===== src/rtl/burst_write_master_pkg.sv =====
// Shared CSR map, bit positions and FSM state type for the burst write master.
package write_master_pkg;

    localparam logic [3:0] CSR_CONTROL   = 4'd0;
    localparam logic [3:0] CSR_STATUS    = 4'd1;
    localparam logic [3:0] CSR_LENGTH    = 4'd2;
    localparam logic [3:0] CSR_BASE      = 4'd3;
    localparam logic [3:0] CSR_USER_DATA = 4'd4;
    localparam logic [3:0] CSR_PUSH      = 4'd5;
    localparam logic [3:0] CSR_REMAINING = 4'd6;

    localparam int unsigned CTRL_GO     = 0;
    localparam int unsigned CTRL_FIXED  = 1;
    localparam int unsigned CTRL_IRQ_EN = 2;

    localparam int unsigned STAT_DONE     = 0;
    localparam int unsigned STAT_EMPTY    = 1;
    localparam int unsigned STAT_FULL     = 2;
    localparam int unsigned STAT_BUSY     = 3;
    localparam int unsigned STAT_IRQ      = 4;
    localparam int unsigned STAT_OVERFLOW = 5;
    localparam int unsigned STAT_USED_LSB = 8;

    typedef enum logic [1:0] {
        ST_IDLE,
        ST_WAIT_DATA,
        ST_BURST
    } state_t;

endpackage


===== src/rtl/burst_write_master_if.sv =====
// Avalon-MM burst write port between the master and its memory/peripheral target.
interface burst_write_master_if #(
    parameter int unsigned DATAWIDTH       = 32,
    parameter int unsigned ADDRESSWIDTH    = 32,
    parameter int unsigned BURSTCOUNTWIDTH = 3
);
    logic [ADDRESSWIDTH-1:0]    master_address;
    logic                       master_write;
    logic [DATAWIDTH/8-1:0]     master_byteenable;
    logic [BURSTCOUNTWIDTH-1:0] master_burstcount;
    logic [DATAWIDTH-1:0]       master_writedata;
    logic                       master_waitrequest;

    modport master (
        output master_address, master_write, master_byteenable,
               master_burstcount, master_writedata,
        input  master_waitrequest
    );

    modport slave (
        input  master_address, master_write, master_byteenable,
               master_burstcount, master_writedata,
        output master_waitrequest
    );
endinterface


===== src/rtl/burst_write_master_fifo.sv =====
// Show-ahead single-clock FIFO; head word is visible on rdata whenever not empty.
module write_master_fifo #(
    parameter int unsigned WIDTH      = 32,
    parameter int unsigned DEPTH      = 32,
    parameter int unsigned DEPTH_LOG2 = 5
) (
    input  logic                  clk,
    input  logic                  reset,
    input  logic                  wr,
    input  logic [WIDTH-1:0]      wdata,
    input  logic                  rd,
    output logic [WIDTH-1:0]      rdata,
    output logic [DEPTH_LOG2:0]   used,
    output logic                  full,
    output logic                  empty
);
    logic [WIDTH-1:0]      mem [DEPTH];
    logic [DEPTH_LOG2-1:0] wptr;
    logic [DEPTH_LOG2-1:0] rptr;
    logic                  do_wr;
    logic                  do_rd;

    assign full  = (used == (DEPTH_LOG2 + 1)'(DEPTH));
    assign empty = (used == '0);
    assign do_wr = wr & ~full;
    assign do_rd = rd & ~empty;
    assign rdata = empty ? '0 : mem[rptr];

    always_ff @(posedge clk or posedge reset) begin
        if (reset) begin
            wptr <= '0;
            rptr <= '0;
            used <= '0;
        end else begin
            if (do_wr) wptr <= wptr + 1'b1;
            if (do_rd) rptr <= rptr + 1'b1;
            used <= used + (DEPTH_LOG2 + 1)'(do_wr) - (DEPTH_LOG2 + 1)'(do_rd);
        end
    end

    always_ff @(posedge clk) begin
        if (do_wr) mem[wptr] <= wdata;
    end

endmodule


===== src/rtl/burst_write_master.sv =====
// CSR-programmed Avalon-MM burst write master fed from an internal FIFO,
// with optional fixed-address mode and a maskable completion interrupt.
module burst_write_master
    import write_master_pkg::*;
#(
    parameter int unsigned DATAWIDTH       = 32,
    parameter int unsigned ADDRESSWIDTH    = 32,
    parameter int unsigned FIFODEPTH       = 32,
    parameter int unsigned FIFODEPTH_LOG2  = 5,
    parameter int unsigned MAXBURSTCOUNT   = 4,
    parameter int unsigned BURSTCOUNTWIDTH = 3
) (
    input  logic        clk,
    input  logic        reset,
    input  logic [3:0]  avs_csr_address,
    input  logic        avs_csr_write,
    input  logic [31:0] avs_csr_writedata,
    input  logic        avs_csr_read,
    output logic [31:0] avs_csr_readdata,
    burst_write_master_if.master avm,
    output logic        irq
);
    localparam int unsigned BYTES  = DATAWIDTH / 8;
    localparam int unsigned BSHIFT = $clog2(BYTES);
    localparam int unsigned LANES  = DATAWIDTH / 32;
    localparam int unsigned LANE_W = (LANES > 1) ? $clog2(LANES) : 1;

    state_t state, next_state;

    logic                       ctrl_fixed;
    logic                       ctrl_irq_en;
    logic [31:0]                length_reg;
    logic [ADDRESSWIDTH-1:0]    base_reg;
    logic [DATAWIDTH-1:0]       user_word;
    logic [LANE_W-1:0]          lane;
    logic [31:0]                remaining;
    logic [ADDRESSWIDTH-1:0]    addr;
    logic                       fixed_active;
    logic [BURSTCOUNTWIDTH-1:0] burst_len;
    logic [BURSTCOUNTWIDTH-1:0] beat;
    logic                       irq_pending;
    logic                       overflow;
    logic [31:0]                csr_rdata;

    logic [DATAWIDTH-1:0]       fifo_head;
    logic [FIFODEPTH_LOG2:0]    fifo_used;
    logic                       fifo_full;
    logic                       fifo_empty;

    logic                       write_req;
    logic                       go;
    logic                       push_req;
    logic                       accept;
    logic                       last_beat;
    logic                       data_ready;
    logic [31:0]                words_left;
    logic [BURSTCOUNTWIDTH-1:0] n_next;

    assign go       = avs_csr_write && (avs_csr_address == CSR_CONTROL)
                      && avs_csr_writedata[CTRL_GO] && (state == ST_IDLE);
    assign push_req = avs_csr_write && (avs_csr_address == CSR_PUSH) && avs_csr_writedata[0];
    assign accept   = write_req & ~avm.master_waitrequest;
    assign last_beat = accept && (beat == burst_len - 1'b1);

    // Fixed mode always issues single beats; otherwise cap at the remaining word count.
    assign words_left = remaining >> BSHIFT;
    always_comb begin
        n_next = '0;
        if (fixed_active)
            n_next = BURSTCOUNTWIDTH'(1);
        else if (words_left >= MAXBURSTCOUNT)
            n_next = BURSTCOUNTWIDTH'(MAXBURSTCOUNT);
        else
            n_next = words_left[BURSTCOUNTWIDTH-1:0];
    end
    assign data_ready = (32'(fifo_used) >= 32'(n_next));

    write_master_fifo #(
        .WIDTH      (DATAWIDTH),
        .DEPTH      (FIFODEPTH),
        .DEPTH_LOG2 (FIFODEPTH_LOG2)
    ) u_fifo (
        .clk   (clk),
        .reset (reset),
        .wr    (push_req),
        .wdata (user_word),
        .rd    (accept),
        .rdata (fifo_head),
        .used  (fifo_used),
        .full  (fifo_full),
        .empty (fifo_empty)
    );

    always_ff @(posedge clk or posedge reset) begin
        if (reset) state <= ST_IDLE;
        else       state <= next_state;
    end

    always_comb begin
        next_state = state;
        write_req  = 1'b0;
        case (state)
            ST_IDLE: begin
                if (go && (length_reg != '0)) next_state = ST_WAIT_DATA;
            end
            ST_WAIT_DATA: begin
                if (data_ready) next_state = ST_BURST;
            end
            ST_BURST: begin
                write_req = 1'b1;
                if (last_beat)
                    next_state = (remaining == 32'(BYTES)) ? ST_IDLE : ST_WAIT_DATA;
            end
            default: next_state = ST_IDLE;
        endcase
    end

    always_ff @(posedge clk or posedge reset) begin
        if (reset) begin
            ctrl_fixed   <= 1'b0;
            ctrl_irq_en  <= 1'b0;
            length_reg   <= '0;
            base_reg     <= '0;
            user_word    <= '0;
            lane         <= '0;
            remaining    <= '0;
            addr         <= '0;
            fixed_active <= 1'b0;
            burst_len    <= '0;
            beat         <= '0;
            irq_pending  <= 1'b0;
            overflow     <= 1'b0;
        end else begin
            if (avs_csr_write) begin
                case (avs_csr_address)
                    CSR_CONTROL: begin
                        ctrl_fixed  <= avs_csr_writedata[CTRL_FIXED];
                        ctrl_irq_en <= avs_csr_writedata[CTRL_IRQ_EN];
                    end
                    CSR_STATUS: begin
                        if (avs_csr_writedata[STAT_IRQ])      irq_pending <= 1'b0;
                        if (avs_csr_writedata[STAT_OVERFLOW]) overflow    <= 1'b0;
                    end
                    CSR_LENGTH: length_reg <= avs_csr_writedata & ~32'(BYTES - 1);
                    CSR_BASE:   base_reg   <= ADDRESSWIDTH'(avs_csr_writedata) & ~ADDRESSWIDTH'(BYTES - 1);
                    CSR_USER_DATA: begin
                        user_word[lane*32 +: 32] <= avs_csr_writedata;
                        lane <= (32'(lane) == LANES - 1) ? '0 : lane + 1'b1;
                    end
                    CSR_PUSH: begin
                        if (avs_csr_writedata[0]) begin
                            lane <= '0;
                            if (fifo_full) overflow <= 1'b1;
                        end
                    end
                    default: ;
                endcase
            end

            if (go) begin
                addr         <= base_reg;
                remaining    <= length_reg;
                fixed_active <= avs_csr_writedata[CTRL_FIXED];
                if (length_reg == '0) irq_pending <= 1'b1;
            end

            if ((state == ST_WAIT_DATA) && data_ready) begin
                burst_len <= n_next;
                beat      <= '0;
            end

            if (accept) begin
                beat      <= beat + 1'b1;
                remaining <= remaining - 32'(BYTES);
                if (last_beat) begin
                    if (!fixed_active) addr <= addr + (ADDRESSWIDTH'(burst_len) << BSHIFT);
                    if (remaining == 32'(BYTES)) irq_pending <= 1'b1;
                end
            end
        end
    end

    always_comb begin
        csr_rdata = '0;
        case (avs_csr_address)
            CSR_CONTROL: begin
                csr_rdata[CTRL_FIXED]  = ctrl_fixed;
                csr_rdata[CTRL_IRQ_EN] = ctrl_irq_en;
            end
            CSR_STATUS: begin
                csr_rdata[STAT_DONE]              = (remaining == '0) && (state == ST_IDLE);
                csr_rdata[STAT_EMPTY]             = fifo_empty;
                csr_rdata[STAT_FULL]              = fifo_full;
                csr_rdata[STAT_BUSY]              = (state != ST_IDLE);
                csr_rdata[STAT_IRQ]               = irq_pending;
                csr_rdata[STAT_OVERFLOW]          = overflow;
                csr_rdata[STAT_USED_LSB +: 8]     = 8'(fifo_used);
            end
            CSR_LENGTH:    csr_rdata = length_reg;
            CSR_BASE:      csr_rdata = 32'(base_reg);
            CSR_REMAINING: csr_rdata = remaining;
            default:       csr_rdata = '0;
        endcase
    end

    always_ff @(posedge clk or posedge reset) begin
        if (reset)             avs_csr_readdata <= '0;
        else if (avs_csr_read) avs_csr_readdata <= csr_rdata;
    end

    assign avm.master_address    = addr;
    assign avm.master_write      = write_req;
    assign avm.master_byteenable = '1;
    assign avm.master_burstcount = burst_len;
    assign avm.master_writedata  = fifo_head;
    assign irq                   = irq_pending & ctrl_irq_en;

endmodule


===== src/flat_wrapper.sv =====
// flat-port wrapper written by rule: the top's interface ports become plain ports
module burst_write_master_flat import write_master_pkg::*;
#(
    parameter int unsigned DATAWIDTH       = 32,
    parameter int unsigned ADDRESSWIDTH    = 32,
    parameter int unsigned FIFODEPTH       = 32,
    parameter int unsigned FIFODEPTH_LOG2  = 5,
    parameter int unsigned MAXBURSTCOUNT   = 4,
    parameter int unsigned BURSTCOUNTWIDTH = 3
)
  (clk, reset, avs_csr_address, avs_csr_write, avs_csr_writedata, avs_csr_read, avs_csr_readdata, irq, avm_master_address, avm_master_write, avm_master_byteenable, avm_master_burstcount, avm_master_writedata, avm_master_waitrequest);
  burst_write_master_if #(.DATAWIDTH(DATAWIDTH), .ADDRESSWIDTH(ADDRESSWIDTH), .BURSTCOUNTWIDTH(BURSTCOUNTWIDTH)) avm_i ();
  input  logic clk;
  input  logic reset;
  input  logic [3:0] avs_csr_address;
  input  logic avs_csr_write;
  input  logic [31:0] avs_csr_writedata;
  input  logic avs_csr_read;
  output logic [31:0] avs_csr_readdata;
  output logic irq;
  output wire logic [$bits(avm_i.master_address)-1:0] avm_master_address;
  output wire logic [$bits(avm_i.master_write)-1:0] avm_master_write;
  output wire logic [$bits(avm_i.master_byteenable)-1:0] avm_master_byteenable;
  output wire logic [$bits(avm_i.master_burstcount)-1:0] avm_master_burstcount;
  output wire logic [$bits(avm_i.master_writedata)-1:0] avm_master_writedata;
  input wire logic [$bits(avm_i.master_waitrequest)-1:0] avm_master_waitrequest;
  assign avm_master_address = avm_i.master_address;
  assign avm_master_write = avm_i.master_write;
  assign avm_master_byteenable = avm_i.master_byteenable;
  assign avm_master_burstcount = avm_i.master_burstcount;
  assign avm_master_writedata = avm_i.master_writedata;
  assign avm_i.master_waitrequest = avm_master_waitrequest;
  burst_write_master #(.DATAWIDTH(DATAWIDTH), .ADDRESSWIDTH(ADDRESSWIDTH), .FIFODEPTH(FIFODEPTH), .FIFODEPTH_LOG2(FIFODEPTH_LOG2), .MAXBURSTCOUNT(MAXBURSTCOUNT), .BURSTCOUNTWIDTH(BURSTCOUNTWIDTH)) u_core (.clk(clk), .reset(reset), .avs_csr_address(avs_csr_address), .avs_csr_write(avs_csr_write), .avs_csr_writedata(avs_csr_writedata), .avs_csr_read(avs_csr_read), .avs_csr_readdata(avs_csr_readdata), .avm(avm_i), .irq(irq));
endmodule

===== config.mk =====
export PLATFORM = ihp-sg13g2
export DESIGN_NAME = burst_write_master_flat
export DESIGN_NICKNAME = d
export VERILOG_FILES = /design/src/rtl/burst_write_master_pkg.sv /design/src/rtl/burst_write_master_if.sv /design/src/rtl/burst_write_master_fifo.sv /design/src/rtl/burst_write_master.sv /design/src/flat_wrapper.sv
export SDC_FILE = /design/constraint.sdc
export NUM_CORES = 1
export LEC_CHECK = 0
export ABC_AREA = 1
export ABC_CLOCK_PERIOD_IN_PS = 6050
export BUFFER_PORTS_ARGS = -buffer_cell sg13g2_buf_2
export CORE_MARGIN = 20
export CORE_UTILIZATION = 60
export CTS_CLUSTER_DIAMETER = 30
export DETAILED_ROUTE_END_ITERATION = 7
export PLACE_DENSITY = 0.87
export SKIP_LAST_GASP = 1
export SLEW_MARGIN = 0
export SYNTH_ARGS = -nofsm -noshare
export SYNTH_HDL_FRONTEND = slang
export SYNTH_SLANG_ARGS = --single-unit

===== constraint.sdc =====
create_clock -name clk -period 6.05 [get_ports clk]
set_clock_uncertainty 0.1 [all_clocks]
set_input_delay 1.815 -clock clk [delete_from_list [all_inputs] [get_ports clk]]
set_output_delay 1.815 -clock clk [all_outputs]
set_load 0.02 [all_outputs]

; ---- Word level (Yosys, flattened, before mapping)
; Memories as Yosys holds them, arrays and structs flattened.
; Cells that the tools add are included.
[totals]
register_bits = 218
mem_bits_rw = 1024
in_bits = 41
out_inout_bits = 105
elab_cells = 125
mem_count = 1
[classes]
add_sub_neg = 10
order_cmp = 2
eq_ne = 17
n_shift = 2
muxes = 41
n_bitwise = 7
n_reduce_logical = 27
[mem_list]
columns = name, depth, width, read_ports, rd_ports_with_merged_regs, wr, line
row1 = u_core.u_fifo.mem, 32, 32, 1, 0, 1, burst_write_master_fifo.sv:17  ; logic [WIDTH-1:0] mem [DEPTH];
[op_table]
columns = operator, n
row1 = 32-bit two-way mux, 7
row2 = 32-bit logical NOT, 2
row3 = 16-bit case mux with 3 select lines, 1
row4 = 6-bit negator with 34-bit output, 1
row5 = "32-bit by 34-bit variable shift with 32-bit output, first input constant", 1
row6 = 32-bit by 34-bit variable part select with 32-bit output, 1
row7 = 32-bit by 5-bit adder with 32-bit output, 1
row8 = 32-bit bitwise mux, 1
row9 = "32-bit by 3-bit == test with 1-bit output, second input constant", 1
row10 = 8-bit case mux with 4 select lines, 1
row11 = 32-bit nonzero test, 1
row12 = "32-bit by 3-bit subtractor with 32-bit output, second input constant", 1
row13 = "30-bit by 3-bit greater-or-equal comparator with 1-bit output, second input constant", 1
row14 = 1-bit two-way mux, 17
row15 = "4-bit by 3-bit == test with 1-bit output, second input constant", 3
row16 = 3-bit two-way mux, 4
row17 = 2-bit case mux with 3 select lines, 2
row18 = 3-bit case mux with 4 select lines, 1
row19 = "5-bit by 1-bit adder with 5-bit output, second input constant", 2
row20 = 2-bit case mux with 5 select lines, 1
row21 = 2-bit nonzero test, 5
row22 = 1-bit logical AND, 9
row23 = "4-bit by 2-bit == test with 1-bit output, second input constant", 2
row24 = 2-bit AND reduction, 4
row25 = 22 further kinds, 36

; ---- Depth between registers and ports, before layout
; Gate-level depths: netlist of run 1.
[logic_depth]
ltp_word = 8
ltp_mapped = 21
ltp_nobuf = 18

; ---- Hierarchy
; Synthesis of run 1 repeated with hierarchy kept, for this count alone.
[unflattened]
cells_unflattened = 6613
hier_area_um2 = 109112.3
[by_module_without_submodules]
columns = mod, instances, cells_per_inst, area_each_um2, seq_area_each_um2
row1 = write_master_fifo, 1, 5496, 91720.7, 50948.4
row2 = burst_write_master, 1, 1117, 17391.6, 9748.8

; ---- Least setup slack after synthesis of run 1
; No wires, ideal clock.
[synth_path]
path_type = input-to-reg
startpoint = input port avs_csr_address[0]
endpoint = memory u_core.u_fifo.mem[13][10]
setup_ns = 0.130
t_arrival_ns = 3.191
required_time_ns = 5.820
path_slack_ns = 2.629
cell_stages = 13
path_buffers = 4
path_cell_list = buf_1 -> nand2_1 -> nor2_1 -> and3_1 -> inv_1 -> nor2_1 -> buf_1 -> inv_1 -> nor4_1 -> nand2_1 -> buf_1 -> buf_1 -> o21ai_1
[synth_between]
elab_chain_cells = 6
[synth_rtl]
columns = item, line
row1 = "start, declared", flat_wrapper.sv:15  ; input logic [3:0] avs_csr_address;
row2 = 4-bit by 3-bit == test with 1-bit output, burst_write_master.sv:61  ; assign push_req = avs_csr_write && (avs_csr_address == CSR_PUSH) && avs_csr_writedata[0];
row3 = 1-bit logical AND (2 in series), burst_write_master.sv:61
row4 = 1-bit AND, burst_write_master_fifo.sv:25  ; assign do_wr = wr & ~full;
row5 = 1-bit two-way mux, burst_write_master_fifo.sv:42  ; if (do_wr) mem[wptr] <= wdata;
row6 = 1-bit two-way mux (not written as such), burst_write_master_fifo.sv:42
row7 = "end, declared", burst_write_master_fifo.sv:17
; No other way between the ends.

; ---- Final worst setup path of run 1
[layout_path]
startpoint = register u_core.u_fifo.rptr[0]
endpoint = output port avm_master_writedata[12]
[layout_between]
elab_chain_cells = 2
[layout_rtl]
columns = item, line
row1 = "start, declared", burst_write_master_fifo.sv:19  ; logic [DEPTH_LOG2-1:0] rptr;
row2 = "start signal, assigned", burst_write_master_fifo.sv:36  ; if (do_rd) rptr <= rptr + 1'b1;
row3 = memory 32 x 32 bit, --
row4 = 32-bit two-way mux, burst_write_master_fifo.sv:27  ; assign rdata = empty ? '0 : mem[rptr];
row5 = "end, declared", flat_wrapper.sv:25  ; output wire logic [$bits(avm_i.master_writedata)-1:0] avm_master_writedata;
; No other way between the ends.

==> summary by stage, run 1 <==
Global routing
Entering global routing, the biggest net connects 17 pins. The via count of the first global-routing pass was 56943. The number of antenna violations at the first check in global routing is 0.

The total global routing track utilization is 18.28%. The total congestion overflow is 0. The first global-routing pass estimated 454500 um of wire.

Pwr
Power spread over the standard cell area amounts to 237.3 nW/um^2. The design draws 32.43 mW. The leakage power of the design is 3688 nW. The peak ir drop on the vdd network is 8.716 mV.

Clock tree
In this run, CTS created clock tree buffers numbering 401. The number of setup buffers added after CTS is 0. The number of buffers inserted for hold repair after clock tree synthesis is 0. After clock tree synthesis, the repair step resized 0 gates.

The root buffer cell chosen for the clock tree is buf_16. The clock insertion delay at the later pin of the skew report is 0.44 ns. Counting every sink on the clock net gives 1239. The clock-pin slew reported for the worst setup and hold paths after clock tree synthesis is 0.02 ns.

The CTS tree is done. The number of buffers between clock root and the deepest sink is 4. The deepest level of the CTS H-tree is 6.

Worst setup path
The count of buffering cells on the critical path with inverters included is 9. The worst-path maximum fanout is 8. For this run, the slowest stage of the critical path takes 0.28 ns.

On the critical path, the stage with the largest delay is an instance of dfrbpq_1. The worst register-to-register path ends at u_core.u_fifo.mem[11][24]. The data arrival time at the worst-slack endpoint is 3.25 ns.

STA classifies the critical path endpoint as an output pin. The start-to-end type of the worst setup path is flop to output pin. The worst setup path startpoint is u_core.u_fifo.rptr[0]. The slack of the worst reg-to-reg path is 2.69 ns. The number of cells on the critical path is 15. Measured in cells, the most critical reg-to-reg path has a length of 14. For the worst setup path, the data required time is 4.14 ns. The kind of cell with the highest combined delay along the critical path is buffers and inverters. In this run the worst setup path terminates at avm_master_writedata[12]. The worst setup path is launched from a flop. The most frequent cell on the critical path is buf_1. Traced cell by cell, the critical path runs through buf_2 -> buf_1 -> buf_1 -> buf_1 -> buf_1 -> buf_1 -> buf_1 -> buf_1 -> nand2b_1 -> nand3_1 -> nand3_1 -> nand3_1 -> and2_1 -> a221oi_1 -> buf_2. The worst register-to-register path begins at u_core.u_fifo.used[2].

Synthesis
The sequential-to-total area share from yosys stat is 57.37%. For this run, the number of Yosys warnings is 1. The cell area after synthesis is 105800 um^2.

After synthesis the netlist holds a flip-flop and latch count of 1239. The count of different cell masters after synthesis is 31. After technology mapping, the gate count stands at 6607. The average instance area after synthesis is 16.01 um^2.

Min path
The path class of the tightest hold or removal check is flop to flop.

Detailed routing
The residual antenna-violating net count after detailed routing is 0. The routed wire length per instance is 35.78 um. The number of iterations in the first detailed-routing pass is 5. The number of design-rule violations left by the first detailed-router iteration is 7316. The via count normalized by instance count is 7.127.

The residual DRC count is 0. The post-detailed-routing wire length is 307900 um. The via total after detailed routing is 61317.

Floorplanning
The I/O pin total is 146. The row count is 110. Once the floorplan was initialized, standard cells occupied 60.65% of the core. In this run the horizontal extent of the chip is 459.9 um. The core outline area is 174400 um^2.

The vertical extent of the die is 459.9 um. The die covers 211500 um^2. The number of well taps is 0.

Cells and area
Once layout is complete, the utilization of the core stands at 78.36%. The number of nets in the final layout is 8427. The area growth from synthesis to final layout is 29.19%. The most flop-heavy register is u_core.u_fifo.mem.

The repair_antennas step left the layout with diodes totalling 0. The number of flip-flops under the largest register name is 1024. The post-route netlist has 8.519% of its cells at a drive strength greater than 1.

Status
The checks that failed: fanout limit. The flow ran to the end, but the final reports show violations.

Timing
The time the final worst path needs with I/O delays and setup is 5.165 ns. The total setup violations reported at the end of the flow is 0. Headroom to the max-slew limit came out at 79.76%.

Derived from the worst setup path, the maximum achievable clock frequency is 193.6 MHz. The slew at the pin with the worst max-slew slack is 0.5075 ns. The max-fanout violation count is 1. In the finished design, the share of the clock period the worst path needs comes to 85.36%. Setup total negative slack on the finished layout was measured at 0 ns. The final worst slack is 0.8855 ns. Setup repair after global routing left no endpoint under its margin. The number of hold violations in the final report was 0.

The max-slew violation count is 0.

Flow run
Across the run, the number of max-cap violations was 0.

Placement
The detailed-placement wirelength estimate is 185400 um. The number of buffers inserted by port buffering is 141. OpenSTA, run right after detailed placement, puts the worst setup slack at 1.462 ns. The weighted congestion at the end of routability-driven global placement is 0.5411.
Yosys cell counts:
master	instances	area, um^2
nand3_1	676	6133
nand2b_1	511	4636
or2_2	1	10.89
a221oi_1	34	493.5
and3_1	2	25.40
inv_2	1	7.258
buf_16	4	181.4
nor3_1	20	181.4
o21ai_1	1198	10870
nand3b_1	5	63.50
a22oi_1	169	1833
tiehi	1	7.258
xnor2_1	19	275.8
buf_4	9	130.6
buf_8	2	47.17
nand2_1	1444	10480
nand2_2	5	54.43
a21oi_1	233	2114
nor2_1	109	791.1
nor4_1	18	196.0
dfrbpq_1	1239	60700
nor2b_1	13	117.9
nand4_1	14	152.4
inv_1	190	1034
a21o_1	12	152.4
xor2_1	6	87.09
buf_1	613	4449
nor3_2	4	65.32
buf_2	10	90.72
and2_1	44	399.2
mux2_1	1	18.14
worst min-delay path by stage:
stage | slack (ns) | depth (start not counted) | startpoint | endpoint
after floorplan | 0.17 | 2 | u_core.u_fifo.mem[0][0] | u_core.u_fifo.mem[0][0]
after global placement | 0.17 | 1 | u_core.avm.master_address[1] | u_core.avm.master_address[1]
after detailed placement | 0.17 | 1 | u_core.avm.master_address[0] | u_core.avm.master_address[0]
after CTS | 0.17 | 1 | u_core.avm.master_address[0] | u_core.avm.master_address[0]
after global routing | 0.18 | 2 | u_core.base_reg[24] | u_core.avm.master_address[24]
final | 0.17 | 1 | u_core.avm.master_address[0] | u_core.avm.master_address[0]
worst register-to-register path: stages, from the launching register on:
cell	delay, ns
dfrbpq_1	0.19
buf_1	0.19
nor3_1	0.09
nand3_1	0.11
and3_1	0.14
inv_1	0.05
nor2_1	0.38
inv_1	0.13
buf_1	0.18
nor4_1	0.37
nand2_1	0.48
buf_1	0.27
buf_1	0.21
buf_1	0.20
o21ai_1	0.13
per-stage QoR:
step | hold WS, ns | instance area, um^2 | instances
final | 0.1683 | 136700 | 8604
after global routing | 0.1776 | 136700 | 8604
after CTS | 0.1724 | 136700 | 8604
after detailed placement | 0.1679 | 115800 | 7983
after global placement | 0.1668 | 115800 | 7983
after floorplan | 0.1657 | 113300 | 7634
layer usage:
metal	part of all wire, %	up-vias	routed length [um]	track usage [%]
Metal5	0.77	-	2379	0.2521
Metal4	16	229	48480	3.527
Metal3	39	6536	120700	25.73
Metal2	44	28631	136300	45.87
Metal1	-	25921	-	-
layout by cell type, fill, tap and decap left out, drive strengths merged:
cell type  count
inv          347
dfrbpq      1239
a21oi        233
xor2           6
nand2       1449
nor2b         13
nor4          18
a21o          12
nor2         109
nand4         14
nand2b       511
nand3        676
xnor2         19
a22oi        169
nor3          24
o21ai       1198
mux2           1
and2          44
a221oi        34
tiehi       1028
or2            1
nand3b         5
and3           2
buf         1452
cells by family after synthesis:
logic type                after synthesis  share of synthesized area, %
AOI/OAI and AO/OA                    1646                         14.61
xor gates and xnor gates               25                        0.3430
and+or+nand+nor                      2866                         22.03
muxes                                   1                       0.01715
other                                   1                      0.006860
buffers and inverters                 829                         5.615
DFF                                  1239                         57.37
layout make-up:
type / count / area [um^2]
Sequential cell: 1239 / 60700
Multi-Input combinational cell: 4538 / 39150
Fill cell: 5653 / 37750
Clock buffer: 465 / 19790
Tie cell: 1028 / 7461
Timing Repair Buffer: 987 / 7452
Clock inverter: 156 / 1094
Inverter: 191 / 1041
report_power, final:
part / internal, mW / switching, mW
Combinational: 1.59 / 4.24
Clock: 10.6 / 3.98
Sequential: 11.7 / 0.324
Total: 23.9 / 8.54
(Power assumes the default switching activity.)
==> run 2: changes to the inputs <==
- ABC_AREA: 1 -> unset
- SKIP_CTS_REPAIR_TIMING: unset -> 1
==> run 2 against run 1 <==
Net effect: the run still ends with fanout limit unresolved; synthesized cell count fell by 40%; maximum frequency up 9.3%; sequential cell count did not move; combinational power shrank 21%; largest cell class unchanged; routed wire length is 17% lower; sequential power barely moved; global-route usage is 3.2 points lower.
==> summary by stage, run 2 <==
Cells and area
The repair_antennas step left the layout with diodes totalling 0. The number of flip-flops under the largest register name is 1024. Leaving out fill and tap cells, the most frequent cell in the layout is dfrbpq_1. In the layout the commonest cells are dfrbpq_1 (1239), mux2_1 (1124), tiehi (1028). Counting the fill cells in the layout gives 5178. The final layout contains 5601 nets. Cells with a size suffix above 1 make up 12.69% of the layout.

The final design instance area without fill is 134200 um^2. The most flop-heavy register is u_core.u_fifo.mem. The area growth from synthesis to final layout is 26.27%. For this run, the share of the core covered by cells in the final layout is 76.74%.

Timing
The number of hold violations in the final report is 0. The time the final worst path needs with I/O delays and setup is 4.725 ns. The max-fanout violation count is 1.

The max-slew violation count came to 0. Setup total negative slack on the finished layout was measured at 0 ns. Setup repair after global routing left no endpoint under its margin. The final period utilization is 78.10%. Derived from the worst setup path, the maximum achievable clock frequency is 211.6 MHz. The slew at the pin with the worst max-slew slack is 0.8856 ns. The total setup violations reported at the end of the flow is 0. The max-slew headroom at the worst pin is 64.68%.

Synthesis
Among all cell types in the netlist, the one instantiated most often is dfrbpq_1. In the post-synthesis netlist, the biggest area contributors are dfrbpq_1 (57%), mux2_1 (19%), mux4_1 (11%). For this run, the number of Yosys warnings is 1.

The post-synthesis register bit count is 1239. The largest family of logic cells by synthesized area is multiplexers. The number of standard cells after synthesis is 3976. For this run, the leading register cell type out of synthesis is dfrbpq_1. Of the post-synthesis cell area, the part taken by muxes is 30.71%.

The number of different library cells used by synthesis comes to 39. The cell area that synthesis handed to floorplanning was 106300 um^2. The sequential-to-total area share from yosys stat is 57.13%. The share of synthesized area in the top cell type comes to 57.13%. Each instance of the synthesized netlist takes up on average 26.72 um^2. The cell taking the most area after synthesis is dfrbpq_1. By count the netlist is led by dfrbpq_1 (1239), mux2_1 (1124), mux4_1 (320).

The synthesized netlist devotes 0.3142% of its cell area to XOR and XNOR gates. Summing the areas of all compound-gate instances in the mapped netlist gives 2.174% of the synthesized area. The simple-gate area share of the yosys netlist is 4.238%.

Global routing
The wire length of the first global-routing pass is 370000 um. The number of antenna violations at the first check in global routing is 0. The total global routing track utilization is 15.10%. The maximum number of pins on one net before global-route repair is 17. The via count of the first global-routing pass was 41721. The total congestion overflow is 0.

Clock tree
The tree is rooted in a buf_16. TritonCTS built the clock tree. No sink is reached through more buffers than the 4 on the longest clock path. The CTS sink count is 1239. The TritonCTS buffer count is 401. The clock-pin slew reported for the worst setup and hold paths after clock tree synthesis is 0.02 ns. The clock reaches the later pin of the worst-skew pair after 0.43 ns. The H-tree generated during clock tree synthesis spans 6 levels.

Pwr
Summing internal, switching and leakage power gives 31.27 mW. IR analysis of the VDD net gives a maximum drop of 4.615 mV. In this run the power density over the cells is 233.1 nW/um^2. The leakage power of the design is 3965 nW.

Min path
Counting instances, the worst hold path has a depth of 1. The startpoint identified for the worst hold timing path is u_core.avm.master_address[1]. The path with the worst hold slack has its endpoint at u_core.avm.master_address[1]. The min-delay analysis places its worst path in the category flop to flop.

Detailed routing
The via count normalized by instance count is 7.188. The topmost layer with routed signal wires is Metal5. The Metal4 routed wirelength is 19880 um.

The sum of Metal3 wire segment lengths after detailed routing is 98290 um. The post-detailed-routing wire length is 256700 um. The number of iterations in the first detailed-routing pass is 5. In the routed design, unresolved DRC markers number 0. For this block, wires on Metal2 add up to 138100 um. The number of design-rule violations left by the first detailed-router iteration is 3822. The routed layout has 41568 vias. The detail route stage leaves a number of antenna-violating nets equal to 0. Dividing the detail-routed wire length by the instance count gives 44.39 um.

Placement
Input and output buffers added on the ports amount to 141. After detailed placement, the total cell area comes to 113200 um^2. The congestion estimate from routability-driven global placement came to 0.5047. Summed over all nets, the half-perimeter wirelength after detailed placement is 147900 um.

Worst setup path
The worst setup path is launched from a flop. The start-to-end type of the worst setup path is flop to output pin. Data on the critical path is required at its endpoint by 4.14 ns. The launch instance of the worst register-to-register path is u_core.u_fifo.used[1]. The slack of the worst reg-to-reg path is 3.01 ns.

The worst-path maximum fanout is 8. STA puts the critical path data arrival time at 2.81 ns. The kind of capture point of the worst setup path is an output pin. Measured in cells, the most critical reg-to-reg path has a length of 8.

In this run the worst setup path begins at u_core.u_fifo.rptr[0]. The worst flop-to-flop path endpoint is u_core.u_fifo.mem[7][16].

Floorplanning
From left edge to right edge, the die measures 460.8 um. The region available for standard cell placement spans 174800 um^2. The die footprint is 212400 um^2. Pin placement for this block handled 146 I/O pins.

In this run the vertical extent of the chip is 460.8 um. The number of well taps is 0. The starting utilization of the core area is 60.77%.

In this run the core area contains 110 standard-cell rows.

Flow run
Across the run, the number of max-cap violations was 0.

Status
The checks that failed: fanout limit. The flow ran to the end, but the final reports show violations.
## run 2: metal layers
metal	vias to the layer above	GRT usage, %
Metal5	-	0
Metal4	72	1.590
Metal3	2430	20.62
Metal2	20832	40.32
Metal1	18234	-
## run 2: stage by stage
step	setup slack [ns]	cells	hold WS, ns
5_1_grt	1.069	5783	0.1903
3_5_place_dp	1.526	5157	0.1706
3_3_place_gp	1.574	5157	0.1627
2_1_floorplan	0.2863	5003	0.1789
6_report	1.325	5783	0.1719
4_1_cts	1.217	5783	0.1783
## run 2: cell families after synthesis
logic type,after synthesis
flip-flops,1239
other,1
AND/OR/NAND/NOR,496
buffers and inverters,544
multiplexers,1446
AO/OA/AOI/OAI,227
XOR/XNOR,23
## run 2: worst max-delay path, stage by stage, from the launching register on
cell      delay [ns]
dfrbpq_1        0.34
buf_1           0.34
buf_1           0.34
buf_1           0.42
mux4_1          0.37
mux4_1          0.24
nand2b_1        0.07
a21oi_1         0.12
buf_2           0.13
## run 2: worst max-delay path by stage
stage | end | slack (ns) | cells after the start
finish | avm_master_writedata[19] | 1.32 | 8
detailed placement | u_core.u_fifo.mem[7][5] | 1.53 | 9
global route | avm_master_writedata[3] | 1.07 | 9
floorplan | u_core.avm.master_address[0] | 0.29 | 1
CTS | avm_master_writedata[3] | 1.22 | 9
global placement | u_core.u_fifo.mem[7][12] | 1.57 | 9
## run 2: power breakdown
part	internal [mW]	switching, mW
registers	11.7	0.418
logic	2.70	1.90
clock network	10.6	3.97
total	25.0	6.29
## run 2: layout make-up
class / count / area, um^2 / area share, %
clock buffer: 460 / 19800 / 14.76
clock inverter: 166 / 1125 / 0.8385
inverter: 45 / 250.4 / 0.1866
multi-input combinational: 2192 / 39780 / 29.65
sequential: 1239 / 60700 / 45.24
tie: 1028 / 7461 / 5.561
timing repair buffer: 653 / 5057 / 3.769
==> run 3: changes to the inputs <==
- ABC_CLOCK_PERIOD_IN_PS: 6050 -> 4900
- clock period: 6.05 -> 4.9 ns (I/O delays scaled with it)
==> run 3 against run 2 <==
Net effect: the flow still finishes with violations (fanout limit); sequential share of layout area about the same; sequential power up 24%; cell count up 0.19%; routed wire length down 1.8%; combinational power up 23%; total power up 22%; hold slack worse by 0.0055 ns; critical path type unchanged.
==> summary by stage, run 3 (synthesis gave the netlist of run 2 again) <==
Timing
Once routing completed, OpenROAD measured the worst setup slack at 0.7972 ns. Setup repair after global routing left no endpoint under its margin. The max-fanout violation count is 1.

The max-slew violation count was 0. The number of hold violations in the final report was 0. The setup TNS after final layout is 0 ns.

The slew at the pin with the worst max-slew slack is 1.072 ns. In the finished design, the share of the clock period the worst path needs comes to 83.73%. Subtracting the final worst setup slack from the clock period gives 4.103 ns. Setup violations remaining at the end of the flow were counted as 0. Timing would allow up to 243.7 MHz. In this run the tightest slew margin relative to its limit is 57.24%.

Cells and area
0 antenna diodes ended up in the layout. u_core.u_fifo.mem holds more flip-flops than any other register. The layout cell share with drive strength beyond 1 is 13.48%.

Compared with the post-synthesis result, the final layout area differs by 26.24%. The number of flip-flops under the largest register name is 1024. The number of filler cells placed in the layout is 5138. Leaving out fill and tap cells, the most frequent cells in the layout are dfrbpq_1 (1239), mux2_1 (1124), tiehi (1028). The commonest non-fill, non-tap cell in the layout is dfrbpq_1. After the last flow step, the layout net total stands at 5610.

Flow run
The max-cap check violation count is 0.

Global routing
The number of antenna violations at the first check in global routing is 0. The first global-routing pass estimated 366500 um of wire. The via count of the first global-routing pass is 41693. Summed over all layers, the global routing overflow is 0. The maximum number of pins on one net before global-route repair is 17.

In the global route stage, overall resource usage came out at 14.91%.

Clock tree
The cell sitting at the root of the clock tree is a buf_16. The clock insertion delay at the later pin of the skew report is 0.43 ns. The number of buffers between clock root and the deepest sink is 4. After clock tree synthesis, the clock-pin slew on the worst setup and hold paths is 0.02 ns. The CTS sink count is 1239.

TritonCTS built the clock tree. TritonCTS created 397 clock buffers. The deepest level of the CTS H-tree is 6.

Pwr
Summed over all nets, the switching power comes to 7.658 mW. The leakage power of the design is 3968 nW. The share of total power in combinational logic is 14.8%.

The switching share of power is 20.00%. In this run, flip-flops and latches consume 39.1% of the power. The share of total power dissipated in the clock network is 46.1%. The power density over the cells is 285.5 nW/um^2. The peak ir drop on the vdd network is 8.517 mV. The internal portion of total power is 30.63 mW.

Min path
The worst hold path belongs to the class flop to flop. The worst hold path begins at u_core.avm.master_address[1]. Counting instances, the worst hold path has a depth of 1. For hold timing, the worst endpoint is u_core.avm.master_address[1].

Floorplanning
The starting utilization of the core area is 60.77%. The number of well taps is 0. The row count is 110.

In this run the standard cell core region covers 174800 um^2. The vertical extent of the die is 460.8 um. The I/O pin total is 146. The floorplan step set the die width to 460.8 um. The floorplan step defined a die boundary enclosing 212400 um^2.

Worst setup path
The top cell family by delay on the critical path is buffers and inverters. The data arrival time at the worst-slack endpoint is 2.53 ns. The kind of capture point of the worst setup path is an output pin.

The count of buffering cells on the critical path with inverters included is 5. The slack of the worst reg-to-reg path is 2.06 ns. At the worst endpoint, the required time is 3.33 ns. Of all nets on the critical path, the largest fanout is 8. The critical path's largest stage delay is 0.38 ns. For this design, the slowest cell found on the critical path is buf_1. The worst setup path is of the flop to output pin kind.

The worst flop-to-flop path endpoint is u_core.u_fifo.mem[28][13]. STA classifies the critical path startpoint as a flop. Measured in cells, the most critical reg-to-reg path has a length of 8.

The startpoint identified for the worst register-to-register timing path is u_core.u_fifo.used[1]. The signal on the critical path passes through buf_8 -> buf_4 -> buf_1 -> buf_1 -> mux4_1 -> mux4_1 -> nand2b_1 -> a21oi_1 -> buf_2.

Detailed routing
After detailed routing, the number of remaining DRC violations is 0. The sum of Metal3 wire segment lengths after detailed routing is 96870 um. Summed over all layers, the routed wires come to 252200 um. Dividing the detail-routed wire length by the instance count gives 43.52 um. The via count normalized by instance count is 7.076. Summing over every cut layer, the via total after detailed routing is 40998. The number of design-rule violations left by the first detailed-router iteration is 3459. The first detailed-routing pass took 5 iterations.

In this run the remaining antenna-violating nets after routing total 0. The routed length on Metal2 is 132400 um. The Metal4 routed wirelength is 22110 um.

Status
The flow ran to the end, but the final reports show violations. The checks that failed: fanout limit.

Placement
The worst slack at placement is 0.7645 ns. In this run the tool buffered the top-level ports with 141 buffer cells. The congestion estimate from routability-driven global placement came to 0.5070. The HPWL after detailed placement is 147600 um.
[run 3: cell types whose count changed in the layout (fill, tap and decap cells not counted)]
cell / delta
buf_4: +5
buf_1: -29
inv_1: -7
buf_16: -4
inv_2: +15
inv_4: +3
buf_8: -5
buf_2: +33
[run 3: power by group through the flow]
| stage | Sequential (mW) | Combinational [mW] | Clock (mW) |
|---|---|---|---|
| after CTS | 15.0 | 5.56 | 17.6 |
| after floorplan | 14.8 | 4.68 | 0 |
| final | 15.0 | 5.65 | 17.7 |
| after global placement | 15.0 | 5.32 | 0 |
| after detailed placement | 15.0 | 5.38 | 0 |
| after global routing | 15.0 | 5.85 | 18.1 |
[run 3: area by class of cell]
type	count	area [um^2]	share of cell area [%]
clock buffers	447	19410	14.47
clock inverters	177	1227	0.9144
inverters	45	252.2	0.1880
multi-input cells	2192	39780	29.65
flip-flops and latches	1239	60700	45.25
tie cells	1028	7461	5.562
repair buffers	666	5313	3.961
[run 3: metal layers]
| layer | GRT usage [%] | share of wire [%] | up-vias |
|---|---|---|---|
| Metal4 | 2.109 | 8.8 | 78 |
| Metal3 | 20.57 | 38 | 2395 |
| Metal1 | - | - | 18249 |
| Metal2 | 38.89 | 52 | 20276 |
| Metal5 | 0.06948 | 0.33 | - |
[run 3: how the worst max path moves through the flow]
stage | cells after the start | startpoint | slack [ns] | endpoint
6_report | 9 | u_core.u_fifo.rptr[0] | 0.80 | avm_master_writedata[3]
5_1_grt | 8 | u_core.u_fifo.rptr[1] | 0.63 | avm_master_writedata[15]
4_1_cts | 9 | u_core.u_fifo.rptr[0] | 0.72 | avm_master_writedata[10]
3_5_place_dp | 9 | avs_csr_address[0] | 0.76 | u_core.u_fifo.mem[28][12]
3_3_place_gp | 9 | avs_csr_address[0] | 0.82 | u_core.u_fifo.mem[28][12]
2_1_floorplan | 1 | reset | 1.28 | u_core.avm.master_address[0]
[run 3: stage by stage]
step	area, um^2	hold WS [ns]	power [mW]	util (%)	instances
global route	134100	0.1820	38.95	76.72	5794
detailed placement	113500	0.1646	20.41	64.92	5170
floorplan	113700	0.1789	19.44	-	5003
finish	134100	0.1664	38.29	76.72	5794
global placement	113500	0.1627	20.33	64.92	5170
CTS	134100	0.1709	38.11	76.72	5794
